## src/rtl/octal_sub_pkg.sv

```systemverilog
// Shared types and constants for the digit-serial octal subtractor.
package octal_sub_pkg;

  typedef enum logic [1:0] {
    StIdle,
    StRun,
    StNegate,
    StDone
  } state_e;

  localparam int unsigned DefDigitW  = 3;
  localparam int unsigned DefNDigits = 4;

  // Digit index width; never narrower than one bit, even for a single digit.
  function automatic int unsigned idx_w(input int unsigned n);
    return (n > 1) ? $clog2(n) : 1;
  endfunction

  localparam int unsigned DefIdxW = idx_w(DefNDigits);

endpackage

```

## src/rtl/octal_serial_sub_digit_sub.sv

```systemverilog
// One-digit ripple-borrow subtractor: {brw_out, d} = x - y - brw_in.
// Built as a chain of single-bit full-subtractor cells.
module digit_sub #(
  parameter int unsigned DIGIT_W = 3
) (
  input  logic [DIGIT_W-1:0] x,
  input  logic [DIGIT_W-1:0] y,
  input  logic               brw_in,
  output logic [DIGIT_W-1:0] d,
  output logic               brw_out
);

  logic [DIGIT_W:0] chain;

  assign chain[0] = brw_in;

  for (genvar i = 0; i < DIGIT_W; i++) begin : g_cell
    // Full-subtractor cell: borrow out when x < y + borrow in.
    assign d[i]       = x[i] ^ y[i] ^ chain[i];
    assign chain[i+1] = (~x[i] & y[i]) | (~(x[i] ^ y[i]) & chain[i]);
  end

  assign brw_out = chain[DIGIT_W];

endmodule

```

## src/rtl/octal_serial_sub.sv

```systemverilog
// Digit-serial multi-digit subtractor, LSD first, one digit per clock.
// Optional feature macro: OCTAL_SUB_ABS_EN adds a digit-serial negate pass so
// that diff reports the magnitude and neg the sign of a negative result.
module octal_serial_sub
  import octal_sub_pkg::*;
#(
  parameter int unsigned DIGIT_W = DefDigitW,
  parameter int unsigned NDIGITS = DefNDigits
) (
  input  logic                       clk,
  input  logic                       rst,
  input  logic                       start,
  input  logic [DIGIT_W*NDIGITS-1:0] a,
  input  logic [DIGIT_W*NDIGITS-1:0] b,
  input  logic                       bin,
  output logic                       busy,
  output logic                       done,
  output logic [DIGIT_W*NDIGITS-1:0] diff,
  output logic                       bout,
  output logic                       neg
);

  localparam int unsigned W  = DIGIT_W * NDIGITS;
  localparam int unsigned IW = idx_w(NDIGITS);

  state_e            state_q;
  logic [W-1:0]      a_q, b_q, diff_q;
  logic [IW-1:0]     k_q;
  logic              brw_q, bout_q, busy_q, done_q;

  logic [DIGIT_W-1:0] a_dig, b_dig, run_d;
  logic               run_bo;
  logic               last_dig;

  assign last_dig = (k_q == IW'(NDIGITS - 1));

  // Select operand digit k for the run-pass subtractor.
  always_comb begin
    a_dig = '0;
    b_dig = '0;
    for (int i = 0; i < NDIGITS; i++) begin
      if (k_q == IW'(i)) begin
        a_dig = a_q[i*DIGIT_W +: DIGIT_W];
        b_dig = b_q[i*DIGIT_W +: DIGIT_W];
      end
    end
  end

  digit_sub #(
    .DIGIT_W (DIGIT_W)
  ) u_run_sub (
    .x       (a_dig),
    .y       (b_dig),
    .brw_in  (brw_q),
    .d       (run_d),
    .brw_out (run_bo)
  );

`ifdef OCTAL_SUB_ABS_EN
  logic               neg_q;
  logic [DIGIT_W-1:0] diff_dig, neg_d;
  logic               neg_bo;

  // Select result digit k for the negate pass.
  always_comb begin
    diff_dig = '0;
    for (int i = 0; i < NDIGITS; i++) begin
      if (k_q == IW'(i)) diff_dig = diff_q[i*DIGIT_W +: DIGIT_W];
    end
  end

  // Negate pass reuses brw_q as the running borrow, computing 0 - diff[k] - nb.
  digit_sub #(
    .DIGIT_W (DIGIT_W)
  ) u_neg_sub (
    .x       ({DIGIT_W{1'b0}}),
    .y       (diff_dig),
    .brw_in  (brw_q),
    .d       (neg_d),
    .brw_out (neg_bo)
  );

  assign neg = neg_q;
`else
  assign neg = 1'b0;
`endif

  // Control FSM with registered outputs; DONE accepts a new start like IDLE.
  always_ff @(posedge clk) begin
    if (rst) begin
      state_q <= StIdle;
      a_q     <= '0;
      b_q     <= '0;
      diff_q  <= '0;
      k_q     <= '0;
      brw_q   <= 1'b0;
      bout_q  <= 1'b0;
      busy_q  <= 1'b0;
      done_q  <= 1'b0;
`ifdef OCTAL_SUB_ABS_EN
      neg_q   <= 1'b0;
`endif
    end else begin
      done_q <= 1'b0;
      case (state_q)
        StIdle, StDone: begin
          state_q <= StIdle;
          if (start) begin
            a_q     <= a;
            b_q     <= b;
            brw_q   <= bin;
            k_q     <= '0;
            diff_q  <= '0;
            bout_q  <= 1'b0;
            busy_q  <= 1'b1;
            state_q <= StRun;
`ifdef OCTAL_SUB_ABS_EN
            neg_q   <= 1'b0;
`endif
          end
        end
        StRun: begin
          for (int i = 0; i < NDIGITS; i++) begin
            if (k_q == IW'(i)) diff_q[i*DIGIT_W +: DIGIT_W] <= run_d;
          end
          brw_q <= run_bo;
          k_q   <= k_q + 1'b1;
          if (last_dig) begin
            bout_q <= run_bo;
            k_q    <= '0;
`ifdef OCTAL_SUB_ABS_EN
            if (run_bo) begin
              state_q <= StNegate;
              brw_q   <= 1'b0;
            end else begin
              state_q <= StDone;
              busy_q  <= 1'b0;
              done_q  <= 1'b1;
            end
`else
            state_q <= StDone;
            busy_q  <= 1'b0;
            done_q  <= 1'b1;
`endif
          end
        end
`ifdef OCTAL_SUB_ABS_EN
        StNegate: begin
          for (int i = 0; i < NDIGITS; i++) begin
            if (k_q == IW'(i)) diff_q[i*DIGIT_W +: DIGIT_W] <= neg_d;
          end
          brw_q <= neg_bo;
          k_q   <= k_q + 1'b1;
          if (last_dig) begin
            k_q     <= '0;
            neg_q   <= 1'b1;
            state_q <= StDone;
            busy_q  <= 1'b0;
            done_q  <= 1'b1;
          end
        end
`endif
        default: state_q <= StIdle;
      endcase
    end
  end

  assign busy = busy_q;
  assign done = done_q;
  assign diff = diff_q;
  assign bout = bout_q;

endmodule

```

## config.mk

```make
export PLATFORM = ihp-sg13g2
export DESIGN_NAME = octal_serial_sub
export DESIGN_NICKNAME = d
export VERILOG_FILES = /design/src/rtl/octal_sub_pkg.sv /design/src/rtl/octal_serial_sub_digit_sub.sv /design/src/rtl/octal_serial_sub.sv
export SDC_FILE = /design/constraint.sdc
export NUM_CORES = 1
export LEC_CHECK = 0
export BUFFER_PORTS_ARGS = -buffer_cell sg13g2_buf_2
export CORE_ASPECT_RATIO = 1.4
export CORE_MARGIN = 35
export CORE_UTILIZATION = 50
export DETAILED_ROUTE_END_ITERATION = 6
export PLACE_DENSITY = 0.88
export SETUP_SLACK_MARGIN = 0.1
export SYNTH_ARGS = -nofsm -noshare
export SYNTH_HDL_FRONTEND = slang
export SYNTH_SLANG_ARGS = --single-unit
```

## constraint.sdc

```tcl
create_clock -name clk -period 1.1 [get_ports clk]
set_input_delay 0.22 -clock clk [delete_from_list [all_inputs] [get_ports clk]]
set_output_delay 0.22 -clock clk [all_outputs]
set_load 0.05 [all_outputs]
```

==> impl_metrics.ini, run 1 <==
[timing]
worstMarginPinSlew_ns = 0.279
drv_fanout = 0
holdWs_ns = 0.159
fin_worst_skew_ns = 0.00725
rsz0062_at_grt = yes
finalHoldViolCount = 0
finalSetupViolations = 14
tns_ns = -1.84
max_slew_margin_pct = 88.9
timing.final.crit_share_pct = 115
fmax_mhz = 793
drv_slew = 0
layout_setup_ws_ns = -0.161
period_minus_slack_ns = 1.26

[final_layout]
multi_input_area_sq_um = 1900
drive_gt1_share_pct = 30.6
layout_commonest_cell = buf_2
antennaDiodeCount = 0
finalNonFillerCells = 382
fin_util_pct = 70.8
fin_nets = 408
design_area_sq_um = 5550
fillCellCount = 365
regArea_sq_um = 2160
synthToLayoutAreaGrowth_pct = 32.7
final_cell_mix = 55 x buf_2, 44 x tiehi, 41 x nand2_1

[synth]
yosysWarnings = 1
syn_inst = 246
ys_types = 32
synth_area_sq_um = 4180
ys.flop_type = dfrbpq_1
avgSynthCellArea_sq_um = 17.0
yosys_register_bits = 44
seq_area_frac_synth_pct = 51.6

[pwr]
p_sw_uw = 640
clockPowerShare_pct = 19.4
p_sw_share_pct = 18.7
p_leak_nw = 178
pwr-share-comb_pct = 13.8
p_seq_share_pct = 66.8
total_power_mw = 3.43
intPower_mw = 2.79
ir_worst_vdd_uv = 7530
pwr_density_cell_nw_per_um2 = 618

[routing]
num_vias = 2134
wl_metal3_microns = 3450
avgViaCountPerCell = 5.59
routedLengthmetal2_microns = 5350
initialDrtViolationCount = 94
drtAntennaViolNets = 0
drt-pass1-iter-count = 4
routed_wl_microns = 9220
dr_wl_metal4_microns = 414
routedWlPerCell_microns = 24.1
drcViolationCount = 0

[clock_tree]
hold_buffers = 0
cts_made_buffers = 9
cts_tree = built
cts.sinks = 44
clk_pin_slew_ns = 0.05
clock_latency_ns = 0.23
ctsLongestPathBuffers = 2
clockRootBuffer = buf_4
h-tree-depth = 3

[placement]
port_buffers = 42
numPlacedInstances = 358
dp_hpwl_microns = 6910
dpl_cell_area_sq_um = 5020
dp_slack_ns = -0.123
place_congestion = 0.500

[worst_setup_path]
cp-start-kind = register
cp-end-kind = register
worstPathArrival_ns = 1.37
cp.required_ns = 1.20
crit_path_max_fanout = 8
path_class = reg2reg

[run_status]
violations = negative setup slack
status = finished, violations left

[floorplan]
dieWidth_microns = 147
num_io_pins = 44
die_area_sq_um = 26200
die_h_microns = 178
core_area_sq_um = 7840
well_tap_count = 0
initial_core_util_pct = 53.3
fp-row-count = 27

[global_route]
grt_pass1_wl_microns = 13000
antenna_found_initial = 0
grt_overflow = 0
grt_max_degree = 9
grtUsageTotal_pct = 4.47
grt_pass1_vias = 2023

[flow_run]
cap_violations = 0

[worst_hold_path]
hold_class = in2reg
## cell usage after synthesis (all sizes together), types with 3 or more instances
cell    count  area [sq um]
a21o        5          63.5
nand4       7          76.2
a22oi       3          32.5
inv         6          32.7
nor2       10          72.6
xnor2       3          43.5
dfrbpq     44          2160
nand2      58           428
o21ai      13           118
or2         3          27.2
nand2b     11           105
nor2b       6          58.1
a21oi      29           269
nor3        6          54.4
nand3      12           109
buf        17           227
mux4        6           229
## routing by layer
| layer | vias to the layer above | share of wire (%) | track usage, % |
|---|---|---|---|
| Metal1 | 1107 | - | - |
| Metal2 | 970 | 58 | 12.0 |
| Metal3 | 57 | 37 | 6.40 |
| Metal4 | 0 | 4.5 | 0.137 |
| Metal5 | - | 0 | 0 |
## timing repair
action                                 CTS  global route
resized for setup                       11            45
cloned                                   0             0
endpoints found under the hold margin    0             0
setup buffers                            6             5
setup endpoints to repair               35            39
pin swaps                               10            21
## area by class of cell
class / count / share of cell area (%)
clock buffers: 9 / 2.35
repair buffers: 97 / 17.6
multi-input cells: 177 / 34.2
flip-flops and latches: 44 / 39.0
inverters: 6 / 0.589
tie cells: 45 / 5.89
clock inverters: 4 / 0.392
## registers in the layout (all words and copies together) (netlist names)
register  count
a_q          12
b_q          12
diff         12
k_q           2
state_q       2
bout          1
brw_q         1
busy          1
done          1
## critical path: stages (launching register included)
cell	delay (ns)
dfrbpq_2	0.30
mux4_1	0.30
xor2_1	0.23
buf_1	0.12
nand4_1	0.11
nand3_1	0.07
## power by group through the flow
| stage | sequential, mW | clock, mW | combinational [mW] |
|---|---|---|---|
| floorplan | 2.32 | 0 | 0.244 |
| global placement | 2.31 | 0 | 0.380 |
| finish | 2.29 | 0.664 | 0.474 |
| CTS | 2.28 | 0.667 | 0.410 |
| detailed placement | 2.31 | 0 | 0.390 |
| global route | 2.29 | 0.738 | 0.509 |
## worst paths after layout
kind         slack, ns                   end                  from  cells past startpoint
max              -0.16  diff[2]$_SDFFE_PP0P_   k_q[0]$_SDFFE_PP0P_                      5
max reg2reg      -0.16  diff[2]$_SDFFE_PP0P_   k_q[0]$_SDFFE_PP0P_                      5
min reg2reg       0.29  diff[3]$_SDFFE_PP0P_  diff[3]$_SDFFE_PP0P_                      2
min               0.16   b_q[7]$_SDFFE_PP0P_                  b[7]                      3
## logic make-up (layout without fill, tap and decap cells)
| kind of cell | Yosys count | after routing | synth area share [%] |
|---|---|---|---|
| simple gates | 117 | 117 | 23.5 |
| compound gates | 50 | 50 | 11.5 |
| flops | 44 | 44 | 51.6 |
| other cells | 2 | 45 | 0.347 |
| mux | 6 | 6 | 5.47 |
| xor+xnor | 4 | 4 | 1.39 |
| buf+inv | 23 | 116 | 6.21 |
Note: power is estimated with default switching activity, not from simulation.
==> run 2, diff against run 1 <==
- CORE_MARGIN: 35 -> unset
==> impl_metrics.ini, run 2 (synthesis results as in run 1) <==
[run_status]
status = finished, violations left
violations = negative setup slack

[routing]
initialDrtViolationCount = 220
drt-pass1-iter-count = 4
wl_metal3_microns = 2810
routedWlPerCell_microns = 20.8
dr_wl_metal4_microns = 472
routedLengthmetal2_microns = 4680
avgViaCountPerCell = 5.37
drcViolationCount = 0
routed_wl_microns = 7960
drtAntennaViolNets = 0
num_vias = 2058

[final_layout]
layout_commonest_cell = buf_2
fin_nets = 409
drive_gt1_share_pct = 25.3
fin_util_pct = 67.9
final_cell_mix = 53 x buf_2, 51 x nand2_1, 44 x tiehi
synthToLayoutAreaGrowth_pct = 31.9
antennaDiodeCount = 0
fillCellCount = 386
finalNonFillerCells = 383

[timing]
fin_worst_skew_ns = 0.00669
rsz0062_at_grt = yes
drv_fanout = 0
drv_slew = 0
period_minus_slack_ns = 1.30
finalHoldViolCount = 0
max_slew_margin_pct = 89.4
worstMarginPinSlew_ns = 0.265
fmax_mhz = 770
holdWs_ns = 0.155
finalSetupViolations = 14
timing.final.crit_share_pct = 118
layout_setup_ws_ns = -0.198

[global_route]
grt_max_degree = 9
grt_pass1_vias = 1990
use_metal4_pct = 0.395
grt_pass1_wl_microns = 12000
antenna_found_initial = 0
grt_overflow = 0
top_usage_layer = Metal2
use_metal2_pct = 19.9
metal3_usage_pct = 9.05
grtUsageTotal_pct = 6.97

[worst_setup_path]
worstRegToRegCells = 7
worstPathCellList = mux4_1, buf_1, nor2b_2, o21ai_1, xnor2_1, buf_2, o21ai_1
cp-startpoint = k_q[0]$_SDFFE_PP0P_
crit_path_max_fanout = 8
slowest_stage = mux4_1
cp-end-kind = register
reg2reg_slack_ns = -0.20
cp-start-kind = register
r2r-end = diff[1]$_SDFFE_PP0P_
critPathMaxStageDelay_ns = 0.31
worstPathArrival_ns = 1.39
crit_top_cell = o21ai_1
path_class = reg2reg
cp.required_ns = 1.20
cp_top_family = multiplexers
cp.buffers_inverters = 2
rr_startpoint = k_q[0]$_SDFFE_PP0P_

[pwr]
pwr_density_cell_nw_per_um2 = 618
p_leak_nw = 198
ir_worst_vdd_uv = 7610

[worst_hold_path]
hold_class = in2reg
hold_end = a_q[3]$_SDFFE_PP0P_
whs_path_depth = 3
min_from = a[3]

[clock_tree]
cts_tree = built
clk_pin_slew_ns = 0.05
h-tree-depth = 3
clockRootBuffer = buf_4
cts.sinks = 44
cts_made_buffers = 9
ctsLongestPathBuffers = 2
clock_latency_ns = 0.23

[flow_run]
cap_violations = 0

[placement]
port_buffers = 42
numPlacedInstances = 352
place_congestion = 0.490
dp_hpwl_microns = 6100

[floorplan]
dieWidth_microns = 112
die_h_microns = 143
well_tap_count = 0
num_io_pins = 44
die_area_sq_um = 16100
core_area_sq_um = 8130
fp-row-count = 28
initial_core_util_pct = 51.4
run 2: changes by cell type in the layout (fill, tap and decap cells not counted), sizes merged:
| cell | before | now |
|---|---|---|
| buf | 106 | 107 |
run 2: what timing repair did:
item / in CTS / in global routing
setup buffers: 5 / 13
hold buffers: 0 / 0
resized for setup: 6 / 32
setup endpoints to repair: 32 / 41
pin swaps: 9 / 9
run 2: layout make-up:
| cell class | count | area [sq um] | share of cell area, % |
|---|---|---|---|
| Timing Repair Buffer | 98 | 1040 | 18.8 |
| Multi-Input combinational cell | 177 | 1810 | 32.8 |
| Sequential cell | 44 | 2160 | 39.1 |
| Clock buffer | 9 | 131 | 2.37 |
| Clock inverter | 4 | 21.8 | 0.395 |
| Tie cell | 45 | 327 | 5.92 |
| Inverter | 6 | 32.7 | 0.592 |
run 2: how the worst max path moves through the flow:
stage / endpoint / slack (ns) / cells past startpoint
after floorplan: diff[11]$_SDFFE_PP0P_ / -0.04 / 6
after global placement: diff[1]$_SDFFE_PP0P_ / -0.09 / 6
after detailed placement: diff[1]$_SDFFE_PP0P_ / -0.16 / 6
after CTS: diff[9]$_SDFFE_PP0P_ / -0.15 / 5
after global routing: diff[1]$_SDFFE_PP0P_ / -0.25 / 7
final: diff[1]$_SDFFE_PP0P_ / -0.20 / 7
run 2: through the flow:
step           power (mW)  setup TNS (ns)  setup WS, ns  cell area [sq um]
3_3_place_gp         2.68          -0.924       -0.0936               5020
6_report             3.41           -2.07        -0.198               5520
3_5_place_dp         2.70           -1.71        -0.159               5020
2_1_floorplan        2.57         -0.0378       -0.0378               4490
5_1_grt              3.53           -3.07        -0.253               5520
4_1_cts              3.36           -1.74        -0.146               5230
run 2: where the power goes:
part	switching (mW)	internal (mW)
clock	0.340	0.311
combinational	0.240	0.233
sequential	0.0346	2.25
run 2: worst min-delay path, delay by kind of cell:
kind / cells / cell delay [ns]
AND/OR/NAND/NOR: 1 / 0.03
buffers and inverters: 1 / 0.06
AO/OA/AOI/OAI: 1 / 0.05
run 2: routing by layer:
| layer | vias up | share of wire, % |
|---|---|---|
| Metal5 | - | 0 |
| Metal4 | 0 | 5.9 |
| Metal3 | 86 | 35 |
| Metal2 | 867 | 59 |
| Metal1 | 1105 | - |
==> run 3, diff against run 2 <==
- CORE_UTILIZATION: 50 -> 60
- PLACE_DENSITY: 0.88 -> 0.95
- clock period: 1.1 -> 1.6 ns (I/O delays scaled with it)
==> impl_metrics.ini, run 3 (synthesis results as in run 1) <==
[run_status]
status = finished, final reports clean

[pwr]
pwr_density_cell_nw_per_um2 = 456
clockPowerShare_pct = 19.9
p_sw_uw = 408
total_power_mw = 2.27
p_seq_share_pct = 69.3
intPower_mw = 1.86
p_leak_nw = 125
pwr-share-comb_pct = 10.7
ir_worst_vdd_uv = 5290
p_sw_share_pct = 18.0

[placement]
numPlacedInstances = 335
port_buffers = 42
dp_hpwl_microns = 6040
place_congestion = 0.488

[global_route]
grt_pass1_vias = 1965
grt_max_degree = 9
grtUsageTotal_pct = 7.97
antenna_found_initial = 0
grt_pass1_wl_microns = 12200
grt_overflow = 0

[worst_setup_path]
path_class = reg2reg
cp-startpoint = state_q[0]$_SDFFE_PP0P_
rr_startpoint = state_q[0]$_SDFFE_PP0P_
cp-end-kind = register
r2r-end = bout$_SDFFE_PP0P_
cp-start-kind = register
worstRegToRegCells = 5
reg2reg_slack_ns = 0.25
crit_path_max_fanout = 8
cp.required_ns = 1.70
worstPathArrival_ns = 1.45
crit_path_end = bout$_SDFFE_PP0P_

[worst_hold_path]
hold_class = in2reg

[routing]
avgViaCountPerCell = 5.65
initialDrtViolationCount = 155
routed_wl_microns = 7710
num_vias = 1977
routedWlPerCell_microns = 22.0
wl_metal3_microns = 2830
drtAntennaViolNets = 0
dr_wl_metal4_microns = 479
routedLengthmetal2_microns = 4390
drt-pass1-iter-count = 4
drcViolationCount = 0

[timing]
drv_fanout = 0
drv_slew = 0
period_minus_slack_ns = 1.35
fin_worst_skew_ns = 0.00657
max_slew_margin_pct = 84.5
timing.final.crit_share_pct = 84.1
finalHoldViolCount = 0
tns_ns = 0
rsz0062_at_grt = no
finalSetupViolations = 0
fmax_mhz = 743
worstMarginPinSlew_ns = 0.388
holdWs_ns = 0.262

[final_layout]
fin_nets = 376
synthToLayoutAreaGrowth_pct = 18.9
finalNonFillerCells = 350
final_cell_mix = 56 x nand2_1, 44 x tiehi, 43 x dfrbpq_1, 43 x buf_2, 28 x a21oi_1
drive_gt1_share_pct = 16.6
layout_commonest_cell = nand2_1
fin_util_pct = 75.0
antennaDiodeCount = 0

[clock_tree]
cts.sinks = 44
cts_tree = built
clk_pin_slew_ns = 0.05
hold_buffers = 0
h-tree-depth = 3
clockRootBuffer = buf_4
clock_latency_ns = 0.22
cts_made_buffers = 9
ctsLongestPathBuffers = 2

[floorplan]
num_io_pins = 44
core_area_sq_um = 6620
initial_core_util_pct = 63.1
well_tap_count = 0
fp-row-count = 25
die_h_microns = 134
dieWidth_microns = 106
die_area_sq_um = 14100

[flow_run]
cap_violations = 0
[run 3: per-layer routing]
layer | GRT usage (%) | vias up | share of wire [%]
Metal3 | 10.7 | 62 | 37
Metal2 | 22.2 | 874 | 57
Metal1 | - | 1039 | -
Metal4 | 0.375 | 2 | 6.2
Metal5 | 0 | - | 0.17
[run 3: power by group through the flow]
stage	clock, mW	sequential, mW	combinational, mW
floorplan	0	1.60	0.168
global placement	0	1.59	0.226
detailed placement	0	1.59	0.234
CTS	0.458	1.57	0.236
global route	0.505	1.57	0.268
finish	0.452	1.57	0.243
[run 3: area by class of cell]
type	instances	area (sq um)
clock buffer	9	131
clock inverter	4	21.8
fill	316	1650
inverter	6	32.7
multi-input combinational	177	1750
sequential	44	2160
tie	45	327
timing repair buffer	65	550
[run 3: worst max-delay path, cell delays in order, from the launching register on]
cell,delay [ns]
dfrbpq_1,0.24
nand2b_1,0.18
and3_1,0.22
nor3_1,0.36
a22oi_1,0.16
nand2b_1,0.06
[run 3: worst min-delay path by stage]
stage	start	to	slack [ns]	cells after the start
floorplan	a_q[3]$_SDFFE_PP0P_	a_q[3]$_SDFFE_PP0P_	0.28	2
global placement	busy$_SDFFE_PP0P_	busy$_SDFFE_PP0P_	0.27	2
detailed placement	diff[10]$_SDFFE_PP0P_	diff[10]$_SDFFE_PP0P_	0.28	2
CTS	a[10]	a_q[10]$_SDFFE_PP0P_	0.25	3
global route	b[10]	b_q[10]$_SDFFE_PP0P_	0.24	3
finish	a[10]	a_q[10]$_SDFFE_PP0P_	0.26	3
[run 3: what timing repair did]
action | CTS | global route
endpoints found under the setup margin | 0 | 4
setup buffers | 0 | 2
gates resized for setup | 0 | 1
[run 3: through the flow]
step / setup WS (ns) / area (sq um)
floorplan: 0.454 / 4490
global placement: 0.259 / 4800
detailed placement: 0.186 / 4800
CTS: 0.164 / 4950
global route: 0.126 / 4970
finish: 0.254 / 4970
